[src/rtl/spi_miso_transmitter.sv]
// rtl/spi_miso_transmitter.sv - SPI slave MISO transmitter: status byte then TX FIFO bytes per CS frame
//
// Purpose
//   Transmit side of the SPI slave on the sprite-command link. At each chip-select
//   assertion the current status word is latched and shifted out MSB first. It is
//   followed by bytes popped from an internal TX FIFO, or IDLE_BYTE when the FIFO
//   is empty. SCK and CS are oversampled in the FPGA clock domain. The clock must
//   run at least 4x faster than SCK.
//
// Ports
//   clock_i        FPGA clock, all logic on posedge
//   reset_i        asynchronous, active-high reset
//   spi_clk_i      SPI SCK from the master, mode 0
//   spi_cs_i       SPI chip select, active low
//   spi_miso_o     serial data to the master, MSB first
//   spi_miso_oe_o  MISO output enable, high while selected
//   status_i       status word, latched when CS assertion is detected
//   tx_data_i      response byte to enqueue
//   tx_valid_i     tx_data_i valid
//   tx_ready_o     FIFO can accept a byte
//   fifo_level_o   current FIFO occupancy
//   byte_sent_o    one-cycle pulse when a full byte has been shifted out
//   underflow_o    one-cycle pulse when IDLE_BYTE is loaded because the FIFO is empty

module spi_miso_transmitter #(
    parameter int unsigned FIFO_DEPTH  = 8,
    parameter logic [7:0]  IDLE_BYTE   = 8'hFF,
    parameter int unsigned SYNC_STAGES = 2
) (
    input  logic                                clock_i,
    input  logic                                reset_i,
    input  logic                                spi_clk_i,
    input  logic                                spi_cs_i,
    output logic                                spi_miso_o,
    output logic                                spi_miso_oe_o,
    input  logic [7:0]                          status_i,
    input  logic [7:0]                          tx_data_i,
    input  logic                                tx_valid_i,
    output logic                                tx_ready_o,
    output logic [$clog2(FIFO_DEPTH+1)-1:0]     fifo_level_o,
    output logic                                byte_sent_o,
    output logic                                underflow_o
);

    localparam int unsigned PTR_W = $clog2(FIFO_DEPTH);
    localparam int unsigned LVL_W = $clog2(FIFO_DEPTH + 1);
    localparam logic [LVL_W-1:0] LVL_FULL = LVL_W'(FIFO_DEPTH);

    typedef enum logic {
        ST_IDLE  = 1'b0,
        ST_SHIFT = 1'b1
    } state_t;

    // ------------------------------------------------------------------
    // Input synchronizers and edge detection
    // ------------------------------------------------------------------
    logic [SYNC_STAGES-1:0] sck_sync_q;
    logic [SYNC_STAGES-1:0] cs_sync_q;
    logic                   sck_prev_q;
    logic                   cs_prev_q;
    logic                   sck_s;
    logic                   cs_s;
    logic                   sck_fall;
    logic                   cs_fall;
    logic                   cs_rise;

    // CS resets to the deselected level so that reset release never fakes a
    // CS falling edge while the master is idle.
    always_ff @(posedge clock_i or posedge reset_i) begin
        if (reset_i) begin
            sck_sync_q <= '0;
            cs_sync_q  <= '1;
            sck_prev_q <= 1'b0;
            cs_prev_q  <= 1'b1;
        end else begin
            sck_sync_q <= {sck_sync_q[SYNC_STAGES-2:0], spi_clk_i};
            cs_sync_q  <= {cs_sync_q[SYNC_STAGES-2:0], spi_cs_i};
            sck_prev_q <= sck_s;
            cs_prev_q  <= cs_s;
        end
    end

    assign sck_s    = sck_sync_q[SYNC_STAGES-1];
    assign cs_s     = cs_sync_q[SYNC_STAGES-1];
    assign sck_fall = sck_prev_q & ~sck_s;
    assign cs_fall  = cs_prev_q & ~cs_s;
    assign cs_rise  = ~cs_prev_q & cs_s;

    // ------------------------------------------------------------------
    // State and datapath registers
    // ------------------------------------------------------------------
    state_t                 state_q;
    state_t                 state_d;
    logic [7:0]             shreg_q;
    logic [7:0]             shreg_d;
    logic [2:0]             bit_cnt_q;
    logic [2:0]             bit_cnt_d;
    logic                   byte_sent_q;
    logic                   byte_sent_d;
    logic                   underflow_q;
    logic                   underflow_d;

    logic [7:0]             mem_q [FIFO_DEPTH];
    logic [PTR_W-1:0]       wr_ptr_q;
    logic [PTR_W-1:0]       wr_ptr_d;
    logic [PTR_W-1:0]       rd_ptr_q;
    logic [PTR_W-1:0]       rd_ptr_d;
    logic [LVL_W-1:0]       level_q;
    logic [LVL_W-1:0]       level_d;

    logic                   fifo_empty;
    logic                   byte_end;
    logic                   push;
    logic                   pop;

    // The last bit of a byte leaves on this falling edge. A CS rise in the
    // same cycle wins, so nothing is popped for a frame that is ending.
    assign byte_end   = (state_q == ST_SHIFT) && !cs_rise && sck_fall && (bit_cnt_q == 3'd0);
    assign fifo_empty = (level_q == '0);
    assign pop        = byte_end && !fifo_empty;
    assign tx_ready_o = (level_q != LVL_FULL);
    assign push       = tx_valid_i && tx_ready_o;

    // ------------------------------------------------------------------
    // FSM: state register
    // ------------------------------------------------------------------
    always_ff @(posedge clock_i or posedge reset_i) begin
        if (reset_i) begin
            state_q <= ST_IDLE;
        end else begin
            state_q <= state_d;
        end
    end

    // ------------------------------------------------------------------
    // FSM: next-state logic
    // ------------------------------------------------------------------
    always_comb begin
        state_d = state_q;
        case (state_q)
            ST_IDLE: begin
                if (cs_fall) begin
                    state_d = ST_SHIFT;
                end
            end
            ST_SHIFT: begin
                if (cs_rise) begin
                    state_d = ST_IDLE;
                end
            end
            default: state_d = ST_IDLE;
        endcase
    end

    // ------------------------------------------------------------------
    // FSM: outputs
    // ------------------------------------------------------------------
    always_comb begin
        spi_miso_o    = 1'b0;
        spi_miso_oe_o = 1'b0;
        if (state_q == ST_SHIFT) begin
            spi_miso_o    = shreg_q[7];
            spi_miso_oe_o = 1'b1;
        end
    end

    assign byte_sent_o  = byte_sent_q;
    assign underflow_o  = underflow_q;
    assign fifo_level_o = level_q;

    // ------------------------------------------------------------------
    // Shift register and bit counter
    // ------------------------------------------------------------------
    // Data changes only on SCK falling edges so that it is stable when the
    // mode-0 master samples on the rising edge. A byte cut short by CS rising
    // is simply abandoned; its FIFO entry was already consumed at load time.
    always_comb begin
        shreg_d     = shreg_q;
        bit_cnt_d   = bit_cnt_q;
        byte_sent_d = 1'b0;
        underflow_d = 1'b0;
        if (state_q == ST_IDLE) begin
            if (cs_fall) begin
                shreg_d   = status_i;
                bit_cnt_d = 3'd7;
            end
        end else if (!cs_rise && sck_fall) begin
            if (bit_cnt_q != 3'd0) begin
                shreg_d   = {shreg_q[6:0], 1'b0};
                bit_cnt_d = bit_cnt_q - 3'd1;
            end else begin
                byte_sent_d = 1'b1;
                bit_cnt_d   = 3'd7;
                if (fifo_empty) begin
                    shreg_d     = IDLE_BYTE;
                    underflow_d = 1'b1;
                end else begin
                    shreg_d = mem_q[rd_ptr_q];
                end
            end
        end
    end

    always_ff @(posedge clock_i or posedge reset_i) begin
        if (reset_i) begin
            shreg_q     <= '0;
            bit_cnt_q   <= '0;
            byte_sent_q <= 1'b0;
            underflow_q <= 1'b0;
        end else begin
            shreg_q     <= shreg_d;
            bit_cnt_q   <= bit_cnt_d;
            byte_sent_q <= byte_sent_d;
            underflow_q <= underflow_d;
        end
    end

    // ------------------------------------------------------------------
    // TX FIFO
    // ------------------------------------------------------------------
    // Pointers wrap naturally because the depth is a power of two. A push and
    // a pop together leave the level unchanged; a push into a full FIFO is
    // already blocked by tx_ready_o, even if a pop frees a slot that cycle.
    always_comb begin
        wr_ptr_d = wr_ptr_q + PTR_W'(push);
        rd_ptr_d = rd_ptr_q + PTR_W'(pop);
        case ({push, pop})
            2'b10:   level_d = level_q + LVL_W'(1);
            2'b01:   level_d = level_q - LVL_W'(1);
            default: level_d = level_q;
        endcase
    end

    always_ff @(posedge clock_i or posedge reset_i) begin
        if (reset_i) begin
            wr_ptr_q <= '0;
            rd_ptr_q <= '0;
            level_q  <= '0;
        end else begin
            wr_ptr_q <= wr_ptr_d;
            rd_ptr_q <= rd_ptr_d;
            level_q  <= level_d;
        end
    end

    // Storage needs no reset: entries are only read after being written.
    always_ff @(posedge clock_i) begin
        if (push) begin
            mem_q[wr_ptr_q] <= tx_data_i;
        end
    end

endmodule
[config.mk]
export PLATFORM = ihp-sg13g2
export DESIGN_NAME = spi_miso_transmitter
export DESIGN_NICKNAME = d
export VERILOG_FILES = /design/src/rtl/spi_miso_transmitter.sv
export SDC_FILE = /design/constraint.sdc
export NUM_CORES = 1
export LEC_CHECK = 0
export BUFFER_PORTS_ARGS = -buffer_cell sg13g2_buf_2
export CORE_MARGIN = 20
export CORE_UTILIZATION = 55
export DETAILED_ROUTE_END_ITERATION = 10
export GPL_TIMING_DRIVEN = 0
export MAX_ROUTING_LAYER = Metal4
export PLACE_DENSITY = 0.8
export SYNTH_ARGS = -nofsm -noshare
export SYNTH_HDL_FRONTEND = slang
export SYNTH_SLANG_ARGS = --single-unit
export TNS_END_PERCENT = 20
[constraint.sdc]
create_clock -name clock_i -period 2.28 [get_ports clock_i]
set_input_delay 0.228 -clock clock_i [delete_from_list [all_inputs] [get_ports clock_i]]
set_output_delay 0.228 -clock clock_i [all_outputs]
set_load 0.01 [all_outputs]
# Word-level counts from Yosys, hierarchy flattened
# Memories as Yosys holds them, arrays and structs flattened.
# Index checks and enable logic that the tools add are counted.
# totals
reg_bits	30
latchBits	0
ram_bits	64
rom_bits	0
in_bits	21
out_inout_bits	9
elab_cells	67
memories	1
# op_classes
addsub	5
n_mul	0
div	0
n_lt_le_gt_ge	0
eq_ne	4
n_shift	0
muxes	24
bitwise_logic	7
reduce_logical	14
# memory_table
memory	depth	word_bits	read_ports	rd_clocked_by_memory_dff	wr	line	text
mem_q	8	8	1	0	1	103	logic [7:0] mem_q [FIFO_DEPTH];
# ops
cell	count
two-way mux 8 bit	5
two-way mux 1 bit	13
two-way mux 3 bit	4
one-hot mux 4 bit (2 select lines)	1
adder 3 x 1 -> 3 bit	2
logical AND 1 bit	6
adder 4 x 1 -> 4 bit (second input constant)	1
zero test 4 bit	1
inequality test 4 bit (second input constant)	1
inverter 1 bit	4
nonzero test 2 bit	2
subtractor 4 x 1 -> 4 bit (second input constant)	1
bitwise AND 1 bit	3
zero test 3 bit	1
nonzero test 3 bit	1
subtractor 3 x 1 -> 3 bit (second input constant)	1
== test 2 x 1 -> 1 bit (second input constant)	1
== test 2 bit (second input constant)	1
zero test 1 bit	2
inequality test 2 x 1 -> 1 bit (second input constant)	1
one-hot mux 1 bit (2 select lines)	1
AND reduction 2 bit	1

# Logic depth before layout (Yosys ltp)
# Gate-level depths: netlist of the first run.
# depth
ltp_word	9
depth_mapped	9

# Least setup slack after synthesis of the first run
# Ideal clock, no wire load.
# synth_timing
path_kind	register -> register
startpoint	reg level_q[0] (netlist: fifo_level_o[0])
endpoint	mem mem_q[0][0]
setup_ps	122
arrival_time_ps	1067
required_time_ps	2158
path_slack_ps	1092
stages_incl_launch_ff	6
period_less_slack_ps	1188
path_cell_list	dfrbpq_1 -> nor3_2 -> a21oi_2 -> nand2b_2 -> nor3_2 -> mux2_1
# synth_between
elab_chain_cells	4
# synth_lines
item	line	text
start: declaration	108	logic [LVL_W-1:0] level_q;
start signal: assignment	242	level_q <= level_d;
inequality test 4 bit	121	assign tx_ready_o = (level_q != LVL_FULL);
logical AND 1 bit	122	assign push = tx_valid_i && tx_ready_o;
two-way mux 1 bit	248	if (push) begin
two-way mux 1 bit (implied by the code)	249	mem_q[wr_ptr_q] <= tx_data_i;
end: declaration	103	
# Every way passes these cells.

# Worst setup path in the final report of the first run
# layout_timing
startpoint	reg rd_ptr_q[2]
endpoint	reg shreg_q[6]
# layout_between
elab_chain_cells	5
# layout_lines
item	line	text
start: declaration	106	logic [PTR_W-1:0] rd_ptr_q;
start signal: assignment	241	rd_ptr_q <= rd_ptr_d;
memory (8 x 8 bit)	--	
two-way mux 8 bit	194	if (fifo_empty) begin
two-way mux 8 bit	188	if (bit_cnt_q != 3'd0) begin
two-way mux 8 bit	187	end else if (!cs_rise && sck_fall) begin
two-way mux 8 bit	182	if (state_q == ST_IDLE) begin
end signal: assignment	211	shreg_q <= shreg_d;
end: declaration	94	logic [7:0] shreg_q;
# Every way passes these cells. The select of a mux whose other input is x is not followed.
# A chain may end at the register's enable or synchronous reset.

==> results by group, run 1 <==
Global route
  • Antenna violations before repair: 0
  • Vias in the first global route: 3045
  • First-pass GRT wire length: 20.1 mm
  • Gr usage total: 9.67%
  • Grt total ovfl: 0
  • Largest net degree at the start of global routing: 17

Die
  • Chip Height: 160 µm
  • IO Count: 30
  • Die area: 25700 µm²
  • Well Taps: 0
  • Initial core utilization: 56.5%
  • Core box area: 14100 µm²
  • Chip width: 160 µm
  • Core Rows: 31

Critical path
  • CP Data Required Time: 2.50 ns
  • Crit start category: flop
  • Largest stage delay on the critical path: 0.33 ns
  • R2r worst-path depth: 8
  • Worst Path Arrival: 2.13 ns
  • Slowest CP cell: buf_1
  • R2R Setup Slk: 0.37 ns
  • R2R Path Start: rd_ptr_q[2]
  • WS Path Type: reg -> reg
  • Critical path launch point: rd_ptr_q[2]
  • Critical path cell sequence: buf_4 > buf_1 > buf_4 > buf_1 > mux4_1 > mux2_1 > o21ai_1 > nand3_1
  • CP endpoint kind: flop
  • Worst-path fanout max: 8

Logic synthesis
  • Post-synthesis sequential area ratio: 57.9%
  • Post-Synthesis Cell Area: 7950 µm²
  • Cell variety after synth: 33
  • Mean area per synthesized cell: 24.2 µm²
  • YS warnings: 1
  • Ranking of synthesized cells by area: dfrbpq_1 (58%), mux2_1 (17%), mux4_1 (7.2%)
  • Leading area contributor after synthesis: dfrbpq_1
  • Top-area cell type share of the netlist area: 57.9%
  • Post-Syn Instances: 328
  • Seq cells post-synth: 94

Detailed routing
  • Routed len/inst: 27.8 µm
  • Total Wirelength: 12.7 mm
  • Wire length on Metal4: 263 µm
  • Vias post-DR: 2824
  • Routed vias/inst: 6.19
  • Initial drt markers: 194
  • Drt drc: 0
  • WL Metal3: 5.63 mm
  • Routed Metal2 length: 6.77 mm
  • TritonRoute pass-1 iters: 4
  • Antenna-violating nets left: 0

STA
  • Max frequency: 522 MHz
  • Setup tns final: 0 ns
  • Final worst-path cycle share: 83.9%
  • Least-Margin Pin Slew: 0.545 ns
  • Max-fanout violation count: 1
  • Period minus WS final: 1.91 ns
  • Slew Viols, Final: 0
  • Unrepaired setup endpoints after global routing: false
  • Final Skew: 0.00829 ns
  • Worst hold margin: 0.131 ns
  • Hold Violations, Final: 0
  • Relative slew slack: 78.3%
  • Final setup viols: 0

Placed design
  • RD Place Congestion: 0.614
  • Dpl cells: 435
  • PortBufs: 29
  • Hpwl dp: 9.25 mm

Cells and area
  • Non-Filler Instances: 456
  • Fill cells: 647
  • Final core occ: 65.5%
  • Antenna cells: 0
  • Fraction of layout cells with a size suffix above 1: 15.6%
  • P&R area growth vs syn: 15.9%
  • Nets: 477

Clock tree
  • CTS root buf: buf_4
  • CTS clock-pin slew for the worst setup and hold paths: 0.04 ns
  • Skew-Pair Late Insertion Delay: 0.34 ns
  • TritonCTS clock tree: built
  • Setup Buffers After CTS: 0
  • H-tree depth: 4
  • CTS Buf Count: 17
  • Max clock buf depth: 2
  • Clock sinks: 94

Min path
  • Worst hold path type: in -> reg
  • Hold depth: 3
  • Hold_sp: tx_valid_i

Run status
  • Status: complete, but fails checks
  • Violated checks: fanout limit

Pwr
  • Worst IR Drop VDD: 6.70 mV
  • Pleak: 364 nW
  • Power per cell area: 594 nW/µm²

Job
  • Max Cap Violations: 0
## Yosys cell counts, drive strengths merged
cell type / number
nor3: 10
nand4: 4
xnor2: 7
a22oi: 6
or4: 1
nand3: 12
nand2: 14
o21ai: 21
a21oi: 8
mux2: 75
tiehi: 1
dfrbpq: 94
mux4: 15
nor4: 1
a221oi: 2
buf: 16
nand2b: 6
or2: 10
nand3b: 1
and2: 4
xor2: 1
inv: 12
nor2: 5
nor2b: 2
## state kept, by name, summed over array words and instances (netlist names)
| name | count |
|---|---|
| sck_sync_q | 2 |
| shreg_q | 8 |
| cs_sync_q | 2 |
| bit_cnt_q | 3 |
| byte_sent_o | 1 |
| fifo_level_o | 4 |
| sck_prev_q | 1 |
| mem_q | 64 |
| underflow_o | 1 |
| cs_prev_q | 1 |
| rd_ptr_q | 3 |
| wr_ptr_q | 3 |
| state_q | 1 |
## what timing repair did
item                      in CTS  in global routing
hold buffers                   2                  0
hold endpoints to repair       2                  0
resized for setup              0                  0
## stage by stage
stage	total power, W	worst slack [ns]	area, µm²
2_1_floorplan	0.00424	1.09	8410
3_3_place_gp	0.00448	0.784	8670
3_5_place_dp	0.00457	0.356	8780
4_1_cts	0.00551	0.338	9220
5_1_grt	0.00571	0.251	9220
6_report	0.00547	0.366	9220
## path summary, 6_finish.rpt
check,to
worst max-delay path,shreg_q[6]
worst min-delay path,fifo_level_o[3]
worst max register to register,shreg_q[6]
worst min register to register,cs_sync_q[1]
max in group asynchronous,bit_cnt_q[0]
min in group asynchronous,bit_cnt_q[1]
## placed cells by master, fill, tap and decap left out, drive strengths merged
master and instances:
a221oi 2, o21ai 21, mux2 75, inv 14, nand2b 6, nor3 10
nor2b 2, a22oi 6, dlygate4sd3 2, nand3b 1, mux4 15, and2 4
dfrbpq 94, buf 77, xnor2 7, nand4 4, a21oi 8, or4 1
nor2 5, xor2 1, nand3 12, nand2 14, tiehi 64, or2 10
nor4 1
## area by class of cell
| cell class | count | area (µm²) | share of cell area, % |
|---|---|---|---|
| Timing Repair Buffer | 46 | 405 | 4.39 |
| Multi-Input combinational cell | 205 | 3080 | 33.4 |
| Inverter | 12 | 67.1 | 0.728 |
| Tie cell | 64 | 464 | 5.04 |
| Sequential cell | 94 | 4600 | 50.0 |
| Clock buffer | 17 | 392 | 4.25 |
| Clock inverter | 2 | 10.9 | 0.118 |
| Buffer | 16 | 192 | 2.09 |
## report_power, final
group	internal, W	switching [W]
clock	0.000532	0.000390
sequential	0.00317	0.000255
combinational	0.000680	0.000452
## critical path: cells and delay by family, from the launching register on
family / cells / cell delay (ns)
multiplexers: 2 / 0.45
buffers and inverters: 4 / 0.96
AO/OA/AOI/OAI: 1 / 0.12
AND/OR/NAND/NOR: 1 / 0.09
flip-flops: 1 / 0.18
## cells by family after synthesis
kind of cell	share of synthesized area, %
xor+xnor	1.46
simple gates	8.40
mux	24.3
flops	57.9
other cells	0.0913
buf+inv	3.26
compound gates	4.56
## per-layer routing
layer | vias to the layer above | part of all wire, % | GRT usage (%)
Metal1 | 1470 | - | -
Metal2 | 1306 | 53 | 17.5
Metal3 | 48 | 44 | 11.0
Metal4 | 0 | 2.1 | 0.159
Metal5 | - | 0 | -
Note: power is estimated with default switching activity, not from simulation.
==> inputs of run 2 (changes only) <==
clock period = 1.9 ns   (was 2.28 ns; I/O delays follow)
==> results by group, run 2 (synthesized netlist as in run 1, its figures left out) <==
Global route
  • First-pass GRT wire length: 20.1 mm
  • GRT Metal4 Usage: 0.159%
  • Metal3 usage: 11.0%
  • Grt total ovfl: 0
  • Metal2 GRT Util: 17.5%
  • Largest net degree at the start of global routing: 17
  • Gr usage total: 9.67%
  • Antenna violations before repair: 0
  • Busiest grt layer: Metal2
  • Vias in the first global route: 3045

Critical path
  • R2r worst-path depth: 8
  • CP endpoint kind: flop
  • CP endpoint: shreg_q[6]
  • Critical R2R Capture: shreg_q[6]
  • CP Data Required Time: 2.11 ns
  • Crit start category: flop
  • Worst Path Arrival: 1.95 ns
  • R2R Path Start: rd_ptr_q[2]
  • R2R Setup Slk: 0.16 ns
  • WS Path Type: reg -> reg
  • Critical path launch point: rd_ptr_q[2]
  • Worst-path fanout max: 8

Clock tree
  • Setup Buffers After CTS: 0
  • Max clock buf depth: 2
  • Clock sinks: 94
  • CTS root buf: buf_4
  • TritonCTS clock tree: built
  • Skew-Pair Late Insertion Delay: 0.34 ns
  • H-tree depth: 4
  • CTS Buf Count: 17
  • CTS clock-pin slew for the worst setup and hold paths: 0.04 ns

Pwr
  • Sequential power share: 62.5%
  • Pleak: 364 nW
  • Power per cell area: 713 nW/µm²
  • Worst IR Drop VDD: 8.04 mV
  • Clock power frac: 16.9%
  • Part of the power in combinational logic: 20.7%
  • NetSw: 0.00132 W
  • Net Sw Frac: 20.0%
  • P_int: 0.00525 W

STA
  • Hold Violations, Final: 0
  • Final setup viols: 0
  • Final Skew: 0.00753 ns
  • Final worst-path cycle share: 91.5%
  • Slew Viols, Final: 0
  • Worst hold margin: 0.0948 ns
  • Relative slew slack: 78.5%
  • Unrepaired setup endpoints after global routing: false
  • Period minus WS final: 1.74 ns
  • Max-fanout violation count: 1
  • Least-Margin Pin Slew: 0.538 ns
  • Max frequency: 575 MHz

Die
  • Core box area: 14100 µm²
  • Well Taps: 0
  • Chip width: 160 µm
  • Die area: 25700 µm²
  • Chip Height: 160 µm
  • IO Count: 30
  • Initial core utilization: 56.5%
  • Core Rows: 31

Detailed routing
  • Vias post-DR: 2828
  • Drt drc: 0
  • Routed vias/inst: 6.20
  • Wire length on Metal4: 271 µm
  • Initial drt markers: 190
  • Antenna-violating nets left: 0
  • WL Metal3: 5.63 mm
  • TritonRoute pass-1 iters: 4
  • Routed len/inst: 27.7 µm
  • Total Wirelength: 12.7 mm
  • Routed Metal2 length: 6.74 mm

Cells and area
  • Antenna cells: 0
  • Largest Register: mem_q
  • Largest register FFs: 64
  • Fraction of layout cells with a size suffix above 1: 15.8%
  • Fill cells: 646
  • Post-route cell area: 9220 µm²
  • Most frequent cells in the layout: dfrbpq_1 (94), mux2_1 (75), tiehi (64)
  • Commonest non-fill, non-tap cell in the layout: dfrbpq_1
  • Nets: 477
  • P&R area growth vs syn: 15.9%

Placed design
  • RD Place Congestion: 0.614
  • PortBufs: 29
  • Placed standard-cell area: 8780 µm²
  • Hpwl dp: 9.25 mm

Run status
  • Violated checks: fanout limit
  • Status: complete, but fails checks

Job
  • Max Cap Violations: 0

Min path
  • Worst hold path type: in -> reg
[run 2: cell count changes in the layout (fill, tap and decap cells not counted)]
cell and delta:
buf_1 -1, buf_2 +1
[run 2: area by class of cell]
class	count	area, µm²	area share, %
plain buffers	16	192	2.09
clock buffers	17	392	4.25
clock inverters	2	10.9	0.118
inverters	12	67.1	0.728
multi-input cells	205	3080	33.4
flip-flops and latches	94	4600	50.0
tie cells	64	464	5.04
repair buffers	46	406	4.41
[run 2: worst min-delay path by stage]
stage | startpoint | endpoint | slack, ns | depth (start not counted)
after floorplan | cs_sync_q[0] | cs_sync_q[1] | 0.18 | 0
after global placement | cs_sync_q[0] | cs_sync_q[1] | 0.18 | 0
after detailed placement | cs_sync_q[0] | cs_sync_q[1] | 0.19 | 0
after CTS | tx_valid_i | fifo_level_o[3] | 0.07 | 3
after global routing | tx_valid_i | fifo_level_o[3] | 0.06 | 3
final | tx_valid_i | fifo_level_o[3] | 0.09 | 3
[run 2: per-layer routing]
metal   part of all wire [%]  vias up
Metal1                     -     1469
Metal2                    53     1306
Metal3                    45       53
Metal4                   2.1        0
Metal5                     0        -
[run 2: critical path: stages (launching register included)]
cell,delay (ns)
dfrbpq_1,0.18
buf_4,0.11
buf_2,0.21
buf_4,0.17
buf_1,0.29
mux4_1,0.31
mux2_1,0.14
o21ai_1,0.12
nand3_1,0.09
[run 2: power groups by stage]
stage | Sequential (W) | Combinational (W) | Clock, W
after floorplan | 0.00405 | 0.00104 | 0
after global placement | 0.00413 | 0.00125 | 0
after detailed placement | 0.00414 | 0.00135 | 0
after CTS | 0.00411 | 0.00137 | 0.00113
after global routing | 0.00417 | 0.00148 | 0.00121
final | 0.00410 | 0.00136 | 0.00111
[run 2: timing repair]
| action | CTS | global route |
|---|---|---|
| hold endpoints to repair | 2 | 0 |
| setup endpoints to repair | 3 | 0 |
| hold buffers | 2 | 0 |
| resized for setup | 1 | 0 |
[run 2: per-stage QoR]
step | worst slack (ns) | setup TNS [ns] | total power (W) | instances | utilization, %
global placement | 0.404 | 0 | 0.00538 | 420 | 61.7
detailed placement | -0.0244 | -0.0270 | 0.00549 | 435 | 62.4
floorplan | 0.712 | 0 | 0.00509 | 391 | -
CTS | 0.130 | 0 | 0.00661 | 456 | 65.5
finish | 0.162 | 0 | 0.00657 | 456 | 65.5
global route | 0.0510 | 0 | 0.00685 | 456 | 65.5
==> inputs of run 3 (changes only) <==
MAX_ROUTING_LAYER = unset   (was Metal4)
==> results by group, run 3 (synthesized netlist as in run 1, its figures left out) <==
Pwr
  • P_int: 0.00525 W
  • Net Sw Frac: 20.1%
  • NetSw: 0.00132 W
  • Pleak: 364 nW
  • Worst IR Drop VDD: 8.08 mV
  • Part of the power in combinational logic: 20.7%
  • Sequential power share: 62.5%
  • Clock power frac: 16.9%
  • Total Power: 0.00657 W
  • Power per cell area: 713 nW/µm²

Die
  • IO Count: 30
  • Chip Height: 160 µm
  • Core Rows: 31
  • Die area: 25700 µm²
  • Chip width: 160 µm
  • Initial core utilization: 56.5%
  • Well Taps: 0
  • Core box area: 14100 µm²

Clock tree
  • CTS Buf Count: 17
  • Clock sinks: 94
  • TritonCTS clock tree: built
  • Max clock buf depth: 2
  • Skew-Pair Late Insertion Delay: 0.34 ns
  • Setup Buffers After CTS: 0
  • CTS clock-pin slew for the worst setup and hold paths: 0.04 ns
  • CTS root buf: buf_4
  • H-tree depth: 4

Detailed routing
  • TritonRoute pass-1 iters: 4
  • Vias post-DR: 2832
  • Antenna-violating nets left: 0
  • Initial drt markers: 175
  • WL Metal3: 5.60 mm
  • Routed vias/inst: 6.21
  • Total Wirelength: 12.6 mm
  • Drt drc: 0
  • Routed Metal2 length: 6.82 mm
  • Wire length on Metal4: 228 µm
  • Routed len/inst: 27.7 µm

Critical path
  • CP Data Required Time: 2.11 ns
  • WS Path Type: reg -> reg
  • CP delay by family, top: buffers and inverters
  • CP endpoint kind: flop
  • Largest stage delay on the critical path: 0.31 ns
  • Slowest CP cell: mux4_1
  • Critical path cell sequence: buf_4 > buf_2 > buf_4 > buf_1 > mux4_1 > mux2_1 > o21ai_1 > nand3_1
  • Worst Path Arrival: 1.96 ns
  • Buf+Inv Stages, Crit Path: 4
  • Crit start category: flop
  • Critical path's most frequent cell: buf_4
  • Worst-path fanout max: 8

STA
  • Final worst-path cycle share: 92.1%
  • Least-Margin Pin Slew: 0.520 ns
  • Slew Viols, Final: 0
  • Final setup viols: 0
  • Relative slew slack: 79.3%
  • Period minus WS final: 1.75 ns
  • Unrepaired setup endpoints after global routing: false
  • Max frequency: 572 MHz
  • Final Skew: 0.00759 ns
  • Setup tns final: 0 ns
  • Max-fanout violation count: 1
  • Hold Violations, Final: 0

Cells and area
  • Nets: 477
  • Register area: 4600 µm²
  • Antenna cells: 0
  • Final core occ: 65.5%
  • Largest Register: mem_q
  • Multi-input logic area: 3080 µm²
  • Commonest non-fill, non-tap cell in the layout: dfrbpq_1
  • Post-route cell area: 9220 µm²
  • Largest register FFs: 64
  • P&R area growth vs syn: 15.9%
  • Non-Filler Instances: 456
  • Fraction of layout cells with a size suffix above 1: 15.8%
  • Fill cells: 646
  • Most frequent cells in the layout: dfrbpq_1 (94), mux2_1 (75), tiehi (64)

Job
  • Max Cap Violations: 0

Placed design
  • PortBufs: 29
  • Placed standard-cell area: 8780 µm²
  • RD Place Congestion: 0.498
  • Dpl cells: 435
  • Hpwl dp: 9.25 mm

Global route
  • First-pass GRT wire length: 20.0 mm
  • Grt total ovfl: 0
  • Antenna violations before repair: 0
  • Gr usage total: 6.94%
  • Largest net degree at the start of global routing: 17
  • Vias in the first global route: 3027

Run status
  • Status: complete, but fails checks
  • Violated checks: fanout limit

Min path
  • Worst hold path type: in -> reg
[run 3: layer usage]
metal / share of wire, % / track usage [%] / up-vias
Metal4: 1.8 / 0.159 / 0
Metal2: 54 / 17.6 / 1324
Metal5: 0 / 0 / -
Metal3: 44 / 10.9 / 39
Metal1: - / - / 1469
[run 3: area by class of cell]
| type | instances | area share (%) |
|---|---|---|
| buffer | 16 | 2.09 |
| sequential | 94 | 50.0 |
| inverter | 12 | 0.728 |
| tie | 64 | 5.04 |
| clock buffer | 17 | 4.25 |
| timing repair buffer | 46 | 4.41 |
| clock inverter | 2 | 0.118 |
| multi-input combinational | 205 | 33.4 |
[run 3: path summary, 6_finish.rpt]
kind | startpoint | to | slack [ns] | depth (start not counted)
worst min register to register | cs_sync_q[0] | cs_sync_q[1] | 0.19 | 0
min in group asynchronous | reset_i | cs_prev_q | 0.40 | 4
worst min-delay path | tx_valid_i | fifo_level_o[2] | 0.09 | 3
worst max-delay path | rd_ptr_q[2] | shreg_q[6] | 0.15 | 8
max in group asynchronous | reset_i | bit_cnt_q[0] | 1.40 | 4
worst max register to register | rd_ptr_q[2] | shreg_q[6] | 0.15 | 8
[run 3: power by group through the flow]
stage,Clock [W],Combinational [W],Sequential (W)
CTS,0.00113,0.00137,0.00411
global placement,0,0.00125,0.00413
floorplan,0,0.00104,0.00405
global route,0.00121,0.00148,0.00417
detailed placement,0,0.00135,0.00414
finish,0.00111,0.00136,0.00411
[run 3: timing repair]
item | CTS | global route
hold buffers | 2 | 0
endpoints found under the hold margin | 2 | 0
gates resized for setup | 1 | 0
endpoints found under the setup margin | 3 | 0
[run 3: per-stage QoR]
stage	hold WS, ns	setup slack (ns)
floorplan	0.184	0.712
detailed placement	0.186	-0.0244
finish	0.0936	0.150
global placement	0.185	0.404
global route	0.0587	0.0510
CTS	0.0747	0.130
[run 3: worst reg2reg max path, stage delays in order, from the launching register on]
cell,delay (ns)
dfrbpq_1,0.18
buf_4,0.11
buf_2,0.21
buf_4,0.17
buf_1,0.29
mux4_1,0.31
mux2_1,0.14
o21ai_1,0.12
nand3_1,0.09
